## src/rtl/pipe_pkg.sv

```systemverilog
// Shared definitions for the inter-stage pipeline registers: state encodings
// and the bundle widths used by the EX/MEM and MEM/WB instances.
// Optional feature macro: PIPE_STALL_CNT_EN (adds the stall_count port).
package pipe_pkg;

    localparam logic [1:0] ST_EMPTY = 2'd0;
    localparam logic [1:0] ST_BUSY  = 2'd1;
    localparam logic [1:0] ST_FULL  = 2'd2;

    localparam int EXMEM_DATA_W = 101;
    localparam int EXMEM_CTRL_W = 5;
    localparam int MEMWB_DATA_W = 71;
    localparam int MEMWB_CTRL_W = 2;

endpackage

```

## src/rtl/pipe_entry_reg.sv

```systemverilog
// One pipeline entry: a data+control register with a load enable.
// Contents only change on en_i; reset clears to zero asynchronously.
module pipe_entry_reg #(
    parameter int W = 106
) (
    input  logic         clk_i,
    input  logic         rst_i,
    input  logic         en_i,
    input  logic [W-1:0] d_i,
    output logic [W-1:0] q_o
);

    logic [W-1:0] q_q;

    // Load on enable, hold otherwise.
    always_ff @(posedge clk_i or posedge rst_i) begin
        if (rst_i)     q_q <= '0;
        else if (en_i) q_q <= d_i;
    end

    assign q_o = q_q;

endmodule

```

## src/rtl/pipe_skid_stage.sv

```systemverilog
// Pipeline stage register with a valid/ready handshake and a 2-entry skid.
// in_ready depends only on registered state, so there is no combinational
// path from out_ready to in_ready. Control bits are masked when the stage
// is empty so write-enable style bits cannot fire on a bubble.
// Optional feature macro: PIPE_STALL_CNT_EN (saturating stall counter).
module pipe_skid_stage
    import pipe_pkg::*;
#(
    parameter int DATA_W = EXMEM_DATA_W,
    parameter int CTRL_W = EXMEM_CTRL_W,
    parameter int CNT_W  = 16
) (
    input  logic              Clk,
    input  logic              Rst,
    input  logic              flush,
    input  logic              in_valid,
    output logic              in_ready,
    input  logic [DATA_W-1:0] in_data,
    input  logic [CTRL_W-1:0] in_ctrl,
    output logic              out_valid,
    input  logic              out_ready,
    output logic [DATA_W-1:0] out_data,
    output logic [CTRL_W-1:0] out_ctrl
`ifdef PIPE_STALL_CNT_EN
   ,output logic [CNT_W-1:0]  stall_count
`endif
);

    localparam int W = DATA_W + CTRL_W;

    logic [1:0]   state_q, state_d;
    logic         acc, pop;
    logic         main_en, skid_en, main_from_skid;
    logic [W-1:0] in_bundle, main_d, main_q, skid_q;

    assign in_ready  = (state_q != ST_FULL);
    assign out_valid = (state_q == ST_BUSY) || (state_q == ST_FULL);
    assign acc       = in_valid & in_ready;
    assign pop       = out_valid & out_ready;
    assign in_bundle = {in_data, in_ctrl};
    assign main_d    = main_from_skid ? skid_q : in_bundle;

    // State register.
    always_ff @(posedge Clk or posedge Rst) begin
        if (Rst) state_q <= ST_EMPTY;
        else     state_q <= state_d;
    end

    // Next state and entry load enables; flush overrides everything and
    // suppresses loads so a bundle offered during flush is dropped.
    always_comb begin
        state_d        = state_q;
        main_en        = 1'b0;
        skid_en        = 1'b0;
        main_from_skid = 1'b0;
        if (flush) begin
            state_d = ST_EMPTY;
        end else begin
            case (state_q)
                ST_BUSY: begin
                    if (acc && pop) begin
                        main_en = 1'b1;
                    end else if (acc) begin
                        skid_en = 1'b1;
                        state_d = ST_FULL;
                    end else if (pop) begin
                        state_d = ST_EMPTY;
                    end
                end
                ST_FULL: begin
                    if (pop) begin
                        main_en        = 1'b1;
                        main_from_skid = 1'b1;
                        state_d        = ST_BUSY;
                    end
                end
                // EMPTY, and the unused encoding behaves like EMPTY.
                default: begin
                    if (acc) begin
                        main_en = 1'b1;
                        state_d = ST_BUSY;
                    end else begin
                        state_d = ST_EMPTY;
                    end
                end
            endcase
        end
    end

    pipe_entry_reg #(.W(W)) u_main (
        .clk_i (Clk),
        .rst_i (Rst),
        .en_i  (main_en),
        .d_i   (main_d),
        .q_o   (main_q)
    );

    pipe_entry_reg #(.W(W)) u_skid (
        .clk_i (Clk),
        .rst_i (Rst),
        .en_i  (skid_en),
        .d_i   (in_bundle),
        .q_o   (skid_q)
    );

    assign out_data = main_q[W-1:CTRL_W];
    assign out_ctrl = main_q[CTRL_W-1:0] & {CTRL_W{out_valid}};

`ifdef PIPE_STALL_CNT_EN
    logic [CNT_W-1:0] stall_q;

    // Count cycles where a held bundle is refused downstream; saturates,
    // and only reset clears it so flushes do not hide stall history.
    always_ff @(posedge Clk or posedge Rst) begin
        if (Rst)                                       stall_q <= '0;
        else if (out_valid && !out_ready && stall_q != '1) stall_q <= stall_q + 1'b1;
    end

    assign stall_count = stall_q;
`endif

endmodule

```

## config.mk

```make
export PLATFORM = ihp-sg13g2
export DESIGN_NAME = pipe_skid_stage
export DESIGN_NICKNAME = d
export VERILOG_FILES = /design/src/rtl/pipe_pkg.sv /design/src/rtl/pipe_entry_reg.sv /design/src/rtl/pipe_skid_stage.sv
export SDC_FILE = /design/constraint.sdc
export NUM_CORES = 1
export LEC_CHECK = 0
export BUFFER_PORTS_ARGS = -buffer_cell sg13g2_buf_2
export CORE_MARGIN = 20
export CORE_UTILIZATION = 40
export CTS_BUF_LIST = sg13g2_buf_2
export DETAILED_ROUTE_END_ITERATION = 12
export PLACE_DENSITY = 0.73
export RECOVER_POWER = 50
export SKIP_CTS_REPAIR_TIMING = 1
export SLEW_MARGIN = 15
export SYNTH_ARGS = -nofsm -noshare
export SYNTH_HDL_FRONTEND = slang
export SYNTH_SLANG_ARGS = --single-unit
```

## constraint.sdc

```tcl
create_clock -name Clk -period 6.5 [get_ports Clk]
set_clock_uncertainty 0.05 [all_clocks]
set_input_delay 0.975 -clock Clk [delete_from_list [all_inputs] [get_ports Clk]]
set_output_delay 0.975 -clock Clk [all_outputs]
set_load 0.01 [all_outputs]
```

## ihp-sg13g2_excerpts/config.mk

```make
# From ihp-sg13g2/config.mk (excerpt)
# The design's config.mk overrides what is set with ?=.
export DONT_USE_CELLS += \
sg13g2_lgcp_1 \
sg13g2_sighold \
sg13g2_slgcp_1 \
sg13g2_dfrbp_2
export MIN_ROUTING_LAYER    ?= Metal2
export MAX_ROUTING_LAYER    ?= Metal5
```

## ihp-sg13g2_excerpts/tech.lef

```lef
# From ihp-sg13g2/lef/sg13g2_tech.lef (excerpt)
LAYER Metal1
  TYPE ROUTING ;
  DIRECTION HORIZONTAL ;
  PITCH 0.42 ;
  WIDTH 0.16 ;
END Metal1
LAYER Metal2
  TYPE ROUTING ;
  DIRECTION VERTICAL ;
  PITCH 0.48 ;
  WIDTH 0.20 ;
END Metal2
LAYER Metal3
  TYPE ROUTING ;
  DIRECTION HORIZONTAL ;
  PITCH 0.42 ;
  WIDTH 0.20 ;
END Metal3
LAYER Metal4
  TYPE ROUTING ;
  DIRECTION VERTICAL ;
  PITCH 0.48 ;
  WIDTH 0.20 ;
END Metal4
LAYER Metal5
  TYPE ROUTING ;
  DIRECTION HORIZONTAL ;
  PITCH 0.42 ;
  WIDTH 0.20 ;
END Metal5
# From ihp-sg13g2/lef/sg13g2_stdcell.lef (excerpt)
SITE CoreSite
  CLASS CORE ;
  SIZE 0.48 BY 3.78 ;
END CoreSite
```

## ihp-sg13g2_excerpts/setRC.tcl

```tcl
# From ihp-sg13g2/setRC.tcl (excerpt)
# kohm/um and pF/um, for estimates until the routed wires are extracted.
set_layer_rc -layer Metal2 -resistance 2.53519E-03 -capacitance 1.69121E-04
set_layer_rc -layer Metal3 -resistance 1.54329E-03 -capacitance 1.82832E-04
set_layer_rc -layer Metal4 -resistance 6.31424E-04 -capacitance 1.66454E-04
set_layer_rc -layer Metal5 -resistance 6.84051E-04 -capacitance 8.57431E-05
set_wire_rc -signal -resistance 2.07259E-03 -capacitance 1.73072E-04
set_wire_rc -clock -resistance 2.48603E-03 -capacitance 1.44812E-04
```

## ihp-sg13g2_excerpts/cells.lib

```liberty
/* An excerpt, not the whole library; the values are those that the flow read. Cells: for some kinds
   of gate, the type with the most instances after synthesis of run 1. It also covers part of the
   worst setup path after layout of run 1. Some of that path's arcs have their delay table, in full.
   Further tables are examples, with their first few index points only. Other cells, attributes and
   tables are omitted. */
/* ihp-sg13g2/lib/sg13g2_stdcell_typ_1p20V_25C.lib */
library (sg13g2_stdcell_typ_1p20V_25C) {
  delay_model : table_lookup;
  capacitive_load_unit (1,pf);
  leakage_power_unit : "1pW";
  time_unit : "1ns";
  voltage_unit : "1V";
  input_threshold_pct_fall : 50;
  input_threshold_pct_rise : 50;
  nom_temperature : 25;
  nom_voltage : 1.2;
  output_threshold_pct_fall : 50;
  output_threshold_pct_rise : 50;
  slew_lower_threshold_pct_fall : 20;
  slew_lower_threshold_pct_rise : 20;
  slew_upper_threshold_pct_fall : 80;
  slew_upper_threshold_pct_rise : 80;
  operating_conditions (sg13g2_stdcell_typ_1p20V_25C) {
    process : 1;
    temperature : 25;
    voltage : 1.2;
  }
  lu_table_template (TIMING_DELAY_7x7ds1) {
    variable_1 : input_net_transition;
    variable_2 : total_output_net_capacitance;
  }
  power_lut_template (passive_POWER_7x1ds1) {
    variable_1 : input_transition_time;
  }
  cell (sg13g2_and2_1) {
    area : 9.072;
    cell_leakage_power : 137.61;
    pin (X) {
      direction : "output";
      function : "(A*B)";
    }
    pin (A) {
      direction : "input";
      capacitance : 0.00254256;
    }
    pin (B) {
      direction : "input";
      capacitance : 0.00253612;
    }
  }
  cell (sg13g2_buf_1) {
    area : 7.2576;
    cell_leakage_power : 110.317;
    pin (X) {
      direction : "output";
      function : "A";
      timing () {
        related_pin : "A";
        timing_sense : positive_unate;
        timing_type : combinational;
        cell_rise (TIMING_DELAY_7x7ds1) {
          index_1 ("0.0186, 0.0966, 0.174, 0.3294, 0.6408, 1.263, 2.5074");
          index_2 ("0.001, 0.0234, 0.039, 0.0648, 0.108, 0.18, 0.3");
          values ( \
            "0.0497009, 0.115315, 0.158891, 0.230819, 0.350969, 0.551218, 0.884669", \
            "0.0829743, 0.149228, 0.192875, 0.26469, 0.385024, 0.585176, 0.91895", \
            "0.103788, 0.170779, 0.214343, 0.286279, 0.406452, 0.606907, 0.940268", \
            "0.132908, 0.202704, 0.246186, 0.317797, 0.437829, 0.63809, 0.971759", \
            "0.172056, 0.249008, 0.292117, 0.363637, 0.483223, 0.683356, 1.01661", \
            "0.224761, 0.315172, 0.358203, 0.429152, 0.5489, 0.747993, 1.08054", \
            "0.295565, 0.406667, 0.45348, 0.525325, 0.64542, 0.845755, 1.1786" \
          );
        }
      }
    }
    pin (A) {
      direction : "input";
      capacitance : 0.00226339;
    }
  }
  cell (sg13g2_dfrbpq_1) {
    area : 48.9888;
    cell_leakage_power : 510.516;
    pin (Q) {
      direction : "output";
      function : "IQ";
    }
    pin (CLK) {
      direction : "input";
      capacitance : 0.00276968;
      internal_power () {
        rise_power (passive_POWER_7x1ds1) {
          index_1 ("0.0186, 0.0966");
          values ( \
            "0.0110468, 0.0106605" \
          );
        }
      }
    }
    pin (D) {
      direction : "input";
      capacitance : 0.00141962;
    }
    pin (RESET_B) {
      direction : "input";
      capacitance : 0.00508666;
    }
    ff (IQ,IQN) {
      clear : "RESET_B'";
      clocked_on : "CLK";
      next_state : "D";
    }
  }
  cell (sg13g2_inv_1) {
    area : 5.4432;
    cell_leakage_power : 63.0032;
    pin (Y) {
      direction : "output";
      function : "!(A)";
    }
    pin (A) {
      direction : "input";
      capacitance : 0.00286745;
    }
  }
  cell (sg13g2_mux2_1) {
    area : 18.144;
    cell_leakage_power : 246.339;
    pin (X) {
      direction : "output";
      function : "(!S*A0)+(S*A1)";
    }
    pin (A0) {
      direction : "input";
      capacitance : 0.00278055;
    }
    pin (A1) {
      direction : "input";
      capacitance : 0.00288461;
    }
    pin (S) {
      direction : "input";
      capacitance : 0.00505031;
    }
  }
  cell (sg13g2_nand2_1) {
    area : 7.2576;
    pin (Y) {
      direction : "output";
      function : "!(A*B)";
      timing () {
        related_pin : "A";
        timing_sense : negative_unate;
        timing_type : combinational;
        cell_fall (TIMING_DELAY_7x7ds1) {
          index_1 ("0.0186, 0.0966, 0.174, 0.3294, 0.6408, 1.263, 2.5074");
          index_2 ("0.001, 0.0234, 0.039, 0.0648, 0.108, 0.18, 0.3");
          values ( \
            "0.0301493, 0.124142, 0.187883, 0.29313, 0.469409, 0.762919, 1.25192", \
            "0.0529312, 0.165599, 0.230177, 0.335584, 0.511926, 0.805905, 1.2946", \
            "0.0657727, 0.201198, 0.27019, 0.377409, 0.55381, 0.84744, 1.33675", \
            "0.083334, 0.257155, 0.338092, 0.455491, 0.636576, 0.930417, 1.41947", \
            "0.108238, 0.339725, 0.442995, 0.58445, 0.789091, 1.09727, 1.58804", \
            "0.142924, 0.458353, 0.594399, 0.778627, 1.03151, 1.38982, 1.91688", \
            "0.191579, 0.617376, 0.80621, 1.05328, 1.38733, 1.84044, 2.47157" \
          );
        }
      }
    }
    pin (A) {
      direction : "input";
      capacitance : 0.00288593;
    }
    pin (B) {
      direction : "input";
      capacitance : 0.00297812;
    }
  }
}
```

# Use of the excerpt's cells after synthesis of run 1
# synth_cell_usage
lib_cell,count,total_area_um2
mux2_1,319,5787.9
dfrbpq_1,214,10483.6
buf_1,101,733.0
and2_1,6,54.4
inv_1,4,21.8
nand2_1,2,14.5
other types (12),53,792.9
all cells,699,17888.1

# Slew, load and delay along the final worst setup path of run 1
# Loads are pin plus wire capacitance. Wire resistance can move a delay away from a plain table lookup.
# layout_path_start
kind,input to register
port_arrival_ns,0.9750
# layout_arcs
lib_cell,arc,edges,input_wire_delay_ns,in_slew_ns,output_load_pF,arc_delay_ns,out_arrival_ns
buf_1,A to X,rise to rise,0.0005,0.0010,0.0269,0.1174,1.0928
nand2_1,A to Y,rise to fall,0.0002,0.1154,0.0090,0.0984,1.1915
nor4_1,D to Y,fall to rise,0.0000,0.0760,0.0310,0.4482,1.6397
buf_1,A to X,rise to rise,0.0002,0.5535,0.0539,0.3189,1.9588
buf_1,A to X,rise to rise,0.0015,0.2258,0.0484,0.2506,2.2109
buf_1,A to X,rise to rise,0.0007,0.2022,0.0288,0.1915,2.4031
buf_1,A to X,rise to rise,0.0003,0.1241,0.0529,0.2389,2.6423
mux2_1,S to X,rise to fall,0.0006,0.2199,0.0059,0.2167,2.8596
# layout_path_end
t_arrival_ns,2.8596
t_required_ns,6.7540
path_slack_ns,3.8943

==> flow_metrics.env, run 1 <==
export IMPL_timing_max_slew_rel_slack_pct=77.93
export IMPL_die_width_um=251.5
export IMPL_drc=0
export IMPL_final_cells=957
export IMPL_post_drt_wl_per_cell_um=33.07
export IMPL_drtAntennaViolNets=0
export IMPL_die_h_um=251.5
export IMPL_part_of_the_total_power_dissipated_in_combinational_logic_pct=12.5
export IMPL_critPathMaxFanout=8
export IMPL_synth_sequential_area_ratio_pct=58.61
export IMPL_synth_yosys_warnings=1
export IMPL_die_area_um2=63240
export IMPL_detail_route_wirelength_metal2_um=16080
export IMPL_post_route_worst_setup_slack_ns=3.894
export IMPL_powerDensity_nw_per_um2=163.3
export IMPL_grt_setup_unrepaired="no"
export IMPL_synth_nets=810
export IMPL_final_setup_viol_count=0
export IMPL_io_pins=219
export IMPL_timing_setup_critical_path_class="input port to register"
export IMPL_least_margin_pin_slew_ns=0.5535
export IMPL_synthesis_area_per_instance_um2=25.59
export IMPL_ctsLongestPathBuffers=3
export IMPL_post_synth_top_area_cell="sg13g2_dfrbpq_1"
export IMPL_ratio_of_final_minimum_period_to_clock_period_pct=40.09
export IMPL_clock_root_buffer="sg13g2_buf_2"
export IMPL_core_um2=43910
export IMPL_hold_worst_slack_ns=0.2694
export IMPL_p_seq_share_pct=70.8
export IMPL_detail_route_first_pass_iterations=4
export IMPL_final_cell_area_um2=19710
export IMPL_fanout_violations=0
export IMPL_critPathSlowestCell="sg13g2_nor4_1"
export IMPL_grt_overflow=0
export IMPL_layout_drive_gt1_share_pct=21.63
export IMPL_power_switching_share_pct=18.27
export IMPL_placement_cell_area_um2=19080
export IMPL_final_max_slew_viol_count=0
export IMPL_placement_io_buffers=218
export IMPL_outcome="complete, no violations"
export IMPL_peak_per_stage_delay_on_the_critical_path_ns=0.45
export IMPL_area_growth_synth_to_final_pct=10.20
export IMPL_mappedNetlistArea_um2=17890
export IMPL_yosysUniqueCellTypes=18
export IMPL_yosysTopAreaCellShare_pct=58.61
export IMPL_start_util_pct=40.74
export IMPL_number_of_drc_markers_in_iteration_0=163
export IMPL_num_nets_final=1031
export IMPL_worstSetupEndpointType="register"
export IMPL_critical_path_required_ns=6.75
export IMPL_worst_skew_pair_late_latency_ns=0.43
export IMPL_drt_wl_total_um=31650
export IMPL_global_route_wire_length_before_repair_um=47370
export IMPL_hpwl_um=24430
export IMPL_crit_top_cell="sg13g2_buf_1"
export IMPL_final_hold_viol_count=0
export IMPL_cellInternalPower_w=0.002629
export IMPL_synth_top_cells_by_count="sg13g2_mux2_1, sg13g2_dfrbpq_1, sg13g2_buf_1"
export IMPL_num_vias=5443
export IMPL_floorplan_tapcells=0
export IMPL_synth_top_cells_by_area="sg13g2_dfrbpq_1, sg13g2_mux2_1, sg13g2_buf_1"
export IMPL_synth_top_flop_cell="sg13g2_dfrbpq_1"
export IMPL_place_gp_congestion=0.5487
export IMPL_synth_most_common_cell="sg13g2_mux2_1"
export IMPL_numClockSinks=214
export IMPL_metal3_length_um=15540
export IMPL_critical_path_startpoint_type="input port"
export IMPL_fp_row_count=55
export IMPL_dp_cells=859
export IMPL_grt_max_degree=9
export IMPL_clock_fmax_mhz=383.8
export IMPL_clock_tree_from_tritoncts="done"
export IMPL_postSynthCellCount=699
export IMPL_grt_use_total_pct=6.541
export IMPL_n_antenna_cell=0
export IMPL_path_cells="buf_1, nand2_1, nor4_1, buf_1, buf_1, buf_1, buf_1, mux2_1"
export IMPL_h_tree_depth=3
export IMPL_ir_worst_vdd_mv=1.471
export IMPL_clk_transition_reported_paths_ns=0.05
export IMPL_vias_per_cell=5.688
export IMPL_total_switching_power_w=0.0005880
export IMPL_antenna_violations_before_repair=0
export IMPL_minimum_period_implied_by_the_final_worst_setup_slack_ns=2.606
export IMPL_timing_critical_path_arrival_ns=2.86
export IMPL_worst_hold_path_type="register to register"
export IMPL_vias_in_the_first_global_route=6368
export IMPL_maxcap_viol_count=0
export IMPL_yosys_register_bits=214
export IMPL_tritoncts_num_buffers=59
export IMPL_placement_setup_worst_slack_ns=3.402
export IMPL_metal4_wirelength_um=29
export IMPL_clock_power_share_pct=16.7
export IMPL_tns_ns=0
export IMPL_leakagePower_nw=1634
-- sequential cells by signal (all words and copies together) (netlist names) --
signal / flops
u_main.q_o: 106
u_skid.q_o: 106
state_q: 2
-- power by group through the flow --
| stage | Sequential [W] | Combinational [W] | Clock, W |
|---|---|---|---|
| after floorplan | 0.00229 | 0.000319 | 0 |
| after CTS | 0.00228 | 0.000431 | 0.000549 |
| after detailed placement | 0.00231 | 0.000432 | 0 |
| final | 0.00228 | 0.000403 | 0.000536 |
| after global routing | 0.00230 | 0.000443 | 0.000611 |
| after global placement | 0.00231 | 0.000420 | 0 |
-- path summary, 6_finish.rpt --
path                                start              to  slack (ns)  cells past startpoint
max                              in_valid   u_skid.q_o[7]        3.89                      8
min                        u_main.q_o[96]  u_main.q_o[96]        0.27                      1
max reg2reg                    state_q[0]   u_skid.q_o[7]        4.32                      7
min reg2reg                u_main.q_o[96]  u_main.q_o[96]        0.27                      1
max in group asynchronous             Rst  u_main.q_o[81]        4.07                      9
min in group asynchronous             Rst  u_main.q_o[43]        0.83                      2
-- placed cells by master, fill, tap and decap left out, drive strengths merged --
master	n
buf	365
xor2	1
dfrbpq	214
a21oi	1
and2	6
nand4	2
inv	37
nor4	1
nand2	2
a22oi	1
o21ai	3
mux2	319
nor3	2
or2	2
nand2b	1
-- logic make-up after synthesis --
group                  Yosys count  synth area share, %
multiplexers                   319                32.36
AND/OR/NAND/NOR                 16               0.8520
buffers and inverters          144                7.841
XOR/XNOR                         1              0.08114
AO/OA/AOI/OAI                    5               0.2635
flip-flops                     214                58.61
-- stage by stage --
| stage | power, W | utilization [%] |
|---|---|---|
| after floorplan | 0.002606 | - |
| after global placement | 0.002726 | 43.45 |
| after detailed placement | 0.002737 | 43.45 |
| after CTS | 0.003265 | 45.22 |
| after global routing | 0.003358 | 44.90 |
| final | 0.003219 | 44.90 |
-- layout make-up --
type                       instances  area (µm²)
sequential                       214       10480
timing repair buffer             300        2429
clock buffer                      65       589.7
fill                            2523       24200
clock inverter                    33       186.9
multi-input combinational        341        6002
inverter                           4       21.77
-- worst max-delay path, delay by kind of cell --
kind	cells	cell delay, ns
simple gates	2	0.55
mux	1	0.22
buf+inv	5	1.12
-- per-layer routing --
layer   global-route usage, %  part of all wire, %  up-vias
Metal4                      0                0.092        0
Metal1                      -                    -     2988
Metal5                      0                    0        -
Metal3                  11.63                   49        4
Metal2                  14.81                   51     2451
Note: power is estimated with default switching activity, not from simulation.
==> run 2: changes to the inputs <==
--- a/config.mk
+++ b/config.mk
@@ -10,7 +10,7 @@
 export CORE_UTILIZATION = 40
 export CTS_BUF_LIST = sg13g2_buf_2
 export DETAILED_ROUTE_END_ITERATION = 12
-export PLACE_DENSITY = 0.73
+export PLACE_DENSITY = 0.76
 export RECOVER_POWER = 50
 export SKIP_CTS_REPAIR_TIMING = 1
 export SLEW_MARGIN = 15
==> constraint.sdc (replaced) <==
create_clock -name Clk -period 2.1 [get_ports Clk]
set_clock_uncertainty 0.05 [all_clocks]
set_input_delay 0.315 -clock Clk [delete_from_list [all_inputs] [get_ports Clk]]
set_output_delay 0.315 -clock Clk [all_outputs]
set_load 0.01 [all_outputs]
==> run 2 against run 1 <==
Against the previous run:
- sequential share of layout area is 4.8 points lower
- clock power grew to 2.9 times the previous value
- wire length rose by 7.1%
- count of clock-buffer cells in the layout decreased by 8
- core utilization increased by 4.4 points
- sequential power increased to 3.1 times the previous value
- sequential cell count did not move
- cell count is 12% higher
- setup slack got worse by 3.4 ns
- first-iteration DRC count up 44%
==> flow_metrics.env, run 2 (same netlist as run 1, synthesis figures left out) <==
export IMPL_outcome="complete, no violations"
export IMPL_placement_io_buffers=218
export IMPL_area_growth_synth_to_final_pct=21.03
export IMPL_fanout_violations=0
export IMPL_critPathMaxFanout=6
export IMPL_worstSetupEndpointType="output port"
export IMPL_io_pins=219
export IMPL_grt_use_total_pct=6.564
export IMPL_antenna_violations_before_repair=0
export IMPL_die_area_um2=63240
export IMPL_numClockSinks=214
export IMPL_ir_worst_vdd_mv=7.388
export IMPL_worst_hold_path_type="input port to register"
export IMPL_h_tree_depth=3
export IMPL_floorplan_tapcells=0
export IMPL_clock_fmax_mhz=616.2
export IMPL_mostFrequentLayoutCell="sg13g2_mux2_1"
export IMPL_tns_ns=0
export IMPL_tritoncts_num_buffers=57
export IMPL_timing_max_slew_rel_slack_pct=87.34
export IMPL_total_power_w=0.01003
export IMPL_num_nets_final=1161
export IMPL_final_setup_viol_count=0
export IMPL_critical_path_required_ns=1.74
export IMPL_die_width_um=251.5
export IMPL_worst_skew_pair_late_latency_ns=0.42
export IMPL_worst_r2r_startpoint="state_q[1]"
export IMPL_post_drt_wl_per_cell_um=31.57
export IMPL_place_gp_congestion=0.5454
export IMPL_min_delay_start="in_valid"
export IMPL_die_h_um=251.5
export IMPL_final_hold_viol_count=0
export IMPL_vias_per_cell=5.644
export IMPL_detail_route_first_pass_iterations=4
export IMPL_powerDensity_nw_per_um2=463.4
export IMPL_global_route_wire_length_before_repair_um=47320
export IMPL_minimum_period_implied_by_the_final_worst_setup_slack_ns=1.623
export IMPL_clock_root_buffer="sg13g2_buf_2"
export IMPL_layout_drive_gt1_share_pct=22.72
export IMPL_final_max_slew_viol_count=0
export IMPL_hpwl_um=25180
export IMPL_cp_startpoint="state_q[0]"
export IMPL_clock_tree_from_tritoncts="done"
export IMPL_drtAntennaViolNets=0
export IMPL_drc=0
export IMPL_grt_overflow=0
export IMPL_n_antenna_cell=0
export IMPL_ratio_of_final_minimum_period_to_clock_period_pct=77.28
export IMPL_drt_wl_total_um=33910
export IMPL_final_cell_area_um2=21650
export IMPL_timing_setup_critical_path_class="register to output port"
export IMPL_ctsLongestPathBuffers=3
export IMPL_clk_transition_reported_paths_ns=0.06
export IMPL_grt_setup_unrepaired="no"
export IMPL_critical_path_startpoint_type="register"
export IMPL_placement_cell_area_um2=19340
export IMPL_least_margin_pin_slew_ns=0.3173
export IMPL_timing_critical_path_arrival_ns=1.26
export IMPL_num_vias=6062
export IMPL_leakagePower_nw=1568
export IMPL_most_used_cells_in_the_layout_excluding_fill_and_tap_cells="sg13g2_mux2_1, sg13g2_buf_2, sg13g2_dfrbpq_1"
export IMPL_number_of_drc_markers_in_iteration_0=234
export IMPL_grt_max_degree=9
export IMPL_vias_in_the_first_global_route=6479
export IMPL_fp_row_count=55
export IMPL_maxcap_viol_count=0
export IMPL_start_util_pct=40.74
export IMPL_core_um2=43910
==> run 2: final timing paths <==
kind                                  end  slack, ns  cells past startpoint
max                           out_ctrl[2]       0.48                      3
min                            state_q[0]       0.11                      3
min reg2reg                u_main.q_o[84]       0.27                      1
max reg2reg                u_main.q_o[29]       0.53                      8
max in group asynchronous   u_main.q_o[3]       0.99                      5
min in group asynchronous  u_skid.q_o[34]       0.21                      2
==> run 2: layer usage <==
metal,up-vias,global-route usage [%],wire length (µm)
Metal5,-,0,0
Metal4,0,0,316
Metal3,51,11.43,15470
Metal2,2772,15.17,18120
Metal1,3239,-,-
==> run 2: final cells by class <==
class | instances | area (µm²)
flip-flops and latches | 214 | 10480
inverters | 4 | 21.77
clock buffers | 57 | 517.1
repair buffers | 432 | 4473
fillers | 2345 | 22260
clock inverters | 26 | 152.4
multi-input cells | 341 | 6002
==> run 2: where the power goes <==
| part | internal (W) | switching, W |
|---|---|---|
| Clock | 0.000575 | 0.000971 |
| Sequential | 0.00672 | 0.000338 |
| Combinational | 0.000894 | 0.000527 |
==> run 2: through the flow <==
step	instances	hold WS (ns)	utilization [%]	setup WS, ns
floorplan	699	0.2470	-	0.5871
global placement	883	0.2577	44.05	0.4864
detailed placement	883	0.2590	44.05	0.4761
CTS	966	-0.05648	45.57	0.3996
global route	1074	0.04326	49.31	0.2812
finish	1074	0.1086	49.31	0.4770
==> run 2: critical path, cell delays in order (launching register included) <==
cell             delay, ns
sg13g2_dfrbpq_1       0.26
sg13g2_xor2_1         0.32
sg13g2_and2_1         0.16
sg13g2_buf_2          0.09
==> run 3: changes to the inputs <==
==> constraint.sdc (replaced) <==
create_clock -name Clk -period 1.4 [get_ports Clk]
set_clock_uncertainty 0.05 [all_clocks]
set_input_delay 0.21 -clock Clk [delete_from_list [all_inputs] [get_ports Clk]]
set_output_delay 0.21 -clock Clk [all_outputs]
set_load 0.01 [all_outputs]
==> run 3 against run 2 <==
Against the previous run:
- combinational power grew 54%
- sequential share of layout area shrank 1.2 points
- wire length grew 1.1%
- total power grew 52%
- clock power grew 63%
- via count grew 2.3%
- sequential cell count is the same
- register-to-register slack lost 0.50 ns
- setup slack lost 0.46 ns
- non-clock buffer count grew 17
- worst hold slack gained 0.16 ns
- largest power group unchanged
==> flow_metrics.env, run 3 (same netlist as run 1, synthesis figures left out) <==
export IMPL_ratio_of_final_minimum_period_to_clock_period_pct=98.61
export IMPL_h_tree_depth=3
export IMPL_area_growth_synth_to_final_pct=24.03
export IMPL_worst_skew_pair_late_latency_ns=0.43
export IMPL_start_util_pct=40.74
export IMPL_hpwl_um=25250
export IMPL_floorplan_tapcells=0
export IMPL_critical_path_top_delay_family="buffers and inverters"
export IMPL_drtAntennaViolNets=0
export IMPL_placement_io_buffers=218
export IMPL_critPathMaxFanout=8
export IMPL_maxcap_viol_count=0
export IMPL_buffers_inverters_on_critical_path=5
export IMPL_clock_fmax_mhz=724.4
export IMPL_leakagePower_nw=1541
export IMPL_final_max_slew_viol_count=0
export IMPL_least_margin_pin_slew_ns=0.2714
export IMPL_worst_hold_path_type="register to register"
export IMPL_most_used_cells_in_the_layout_excluding_fill_and_tap_cells="sg13g2_mux2_1, sg13g2_buf_2, sg13g2_dfrbpq_1"
export IMPL_p_seq_share_pct=69.3
export IMPL_final_cell_area_um2=22190
export IMPL_fp_row_count=55
export IMPL_grt_use_total_pct=6.576
export IMPL_drc=0
export IMPL_grt_overflow=0
export IMPL_total_switching_power_w=0.002830
export IMPL_critPathSlowestCell="sg13g2_dlygate4sd3_1"
export IMPL_fanout_violations=0
export IMPL_io_pins=219
export IMPL_peak_per_stage_delay_on_the_critical_path_ns=0.37
export IMPL_minimum_period_implied_by_the_final_worst_setup_slack_ns=1.380
export IMPL_drt_wl_total_um=34270
export IMPL_clock_power_share_pct=16.5
export IMPL_antenna_violations_before_repair=0
export IMPL_final_hold_viol_count=0
export IMPL_placement_setup_worst_slack_ns=-0.1231
export IMPL_clock_root_buffer="sg13g2_buf_2"
export IMPL_post_route_worst_setup_slack_ns=0.01951
export IMPL_crit_top_cell="sg13g2_buf_1"
export IMPL_num_vias=6204
export IMPL_timing_max_slew_rel_slack_pct=89.18
export IMPL_place_gp_congestion=0.5425
export IMPL_cellInternalPower_w=0.01245
export IMPL_num_nets_final=1180
export IMPL_critical_path_startpoint_type="input port"
export IMPL_worstSetupEndpointType="register"
export IMPL_ctsLongestPathBuffers=3
export IMPL_ir_worst_vdd_mv=7.847
export IMPL_grt_max_degree=9
export IMPL_timing_setup_critical_path_class="input port to register"
export IMPL_detail_route_first_pass_iterations=4
export IMPL_post_drt_wl_per_cell_um=31.04
export IMPL_core_um2=43910
export IMPL_power_switching_share_pct=18.51
export IMPL_vias_in_the_first_global_route=6624
export IMPL_clk_transition_reported_paths_ns=0.06
export IMPL_vias_per_cell=5.620
export IMPL_die_h_um=251.5
export IMPL_final_setup_viol_count=0
export IMPL_path_cells="dlygate4sd3_1, buf_2, nor4_1, buf_1, buf_1, buf_4, mux2_1"
export IMPL_grt_setup_unrepaired="yes"
export IMPL_layout_drive_gt1_share_pct=26.54
export IMPL_die_width_um=251.5
export IMPL_critical_path_required_ns=1.65
export IMPL_total_power_w=0.01528
export IMPL_global_route_wire_length_before_repair_um=47640
export IMPL_clock_tree_from_tritoncts="done"
export IMPL_numClockSinks=214
export IMPL_fillerInstances=2336
export IMPL_placement_cell_area_um2=19670
export IMPL_tritoncts_num_buffers=59
export IMPL_outcome="complete, no violations"
export IMPL_n_antenna_cell=0
export IMPL_number_of_drc_markers_in_iteration_0=212
export IMPL_tns_ns=0
export IMPL_powerDensity_nw_per_um2=688.9
export IMPL_timing_critical_path_arrival_ns=1.63
export IMPL_die_area_um2=63240
export IMPL_part_of_the_total_power_dissipated_in_combinational_logic_pct=14.3
export IMPL_mostFrequentLayoutCell="sg13g2_mux2_1"
[run 3: path summary, 6_finish.rpt]
check / from / endpoint / slack, ns / cells past startpoint
max: out_ready / u_skid.q_o[52] / 0.02 / 7
min: u_main.q_o[81] / u_main.q_o[81] / 0.27 / 1
max reg2reg: state_q[1] / u_skid.q_o[52] / 0.03 / 6
min reg2reg: u_main.q_o[81] / u_main.q_o[81] / 0.27 / 1
max in group asynchronous: Rst / u_skid.q_o[105] / 0.04 / 6
min in group asynchronous: Rst / u_skid.q_o[29] / 0.70 / 4
[run 3: metal layers]
metal	track usage, %	up-vias	wire [µm]	share of wire [%]
Metal2	14.85	2891	18370	54
Metal3	11.73	24	15790	46
Metal1	-	3289	-	-
Metal4	0	0	111	0.32
Metal5	0	-	0	0
[run 3: area by class of cell]
type | instances | area (µm²) | share of cell area [%]
Clock buffer | 65 | 589.7 | 2.658
Clock inverter | 31 | 188.7 | 0.8505
Inverter | 4 | 21.77 | 0.09814
Multi-Input combinational cell | 341 | 6002 | 27.05
Sequential cell | 214 | 10490 | 47.27
Timing Repair Buffer | 449 | 4897 | 22.07
[run 3: stage by stage]
stage	utilization [%]	cells	hold WS [ns]
after floorplan	-	699	0.2127
after global placement	44.76	888	0.2576
after detailed placement	44.79	890	0.2590
after CTS	46.56	986	-0.1639
after global routing	50.53	1104	0.1916
final	50.53	1104	0.2680
[run 3: worst register-to-register path, delay by kind of cell, from the launching register on]
kind          cells  stage delay (ns)
buf+inv           4             0.61
flops             1             0.21
mux               1             0.18
simple gates      1             0.19
[run 3: power groups by stage]
stage          sequential [W]  combinational (W)  clock [W]
2_1_floorplan          0.0105            0.00148          0
3_3_place_gp           0.0107            0.00201          0
3_5_place_dp           0.0107            0.00205          0
4_1_cts                0.0106            0.00205    0.00255
5_1_grt                0.0107            0.00238    0.00283
6_report               0.0106            0.00218    0.00252
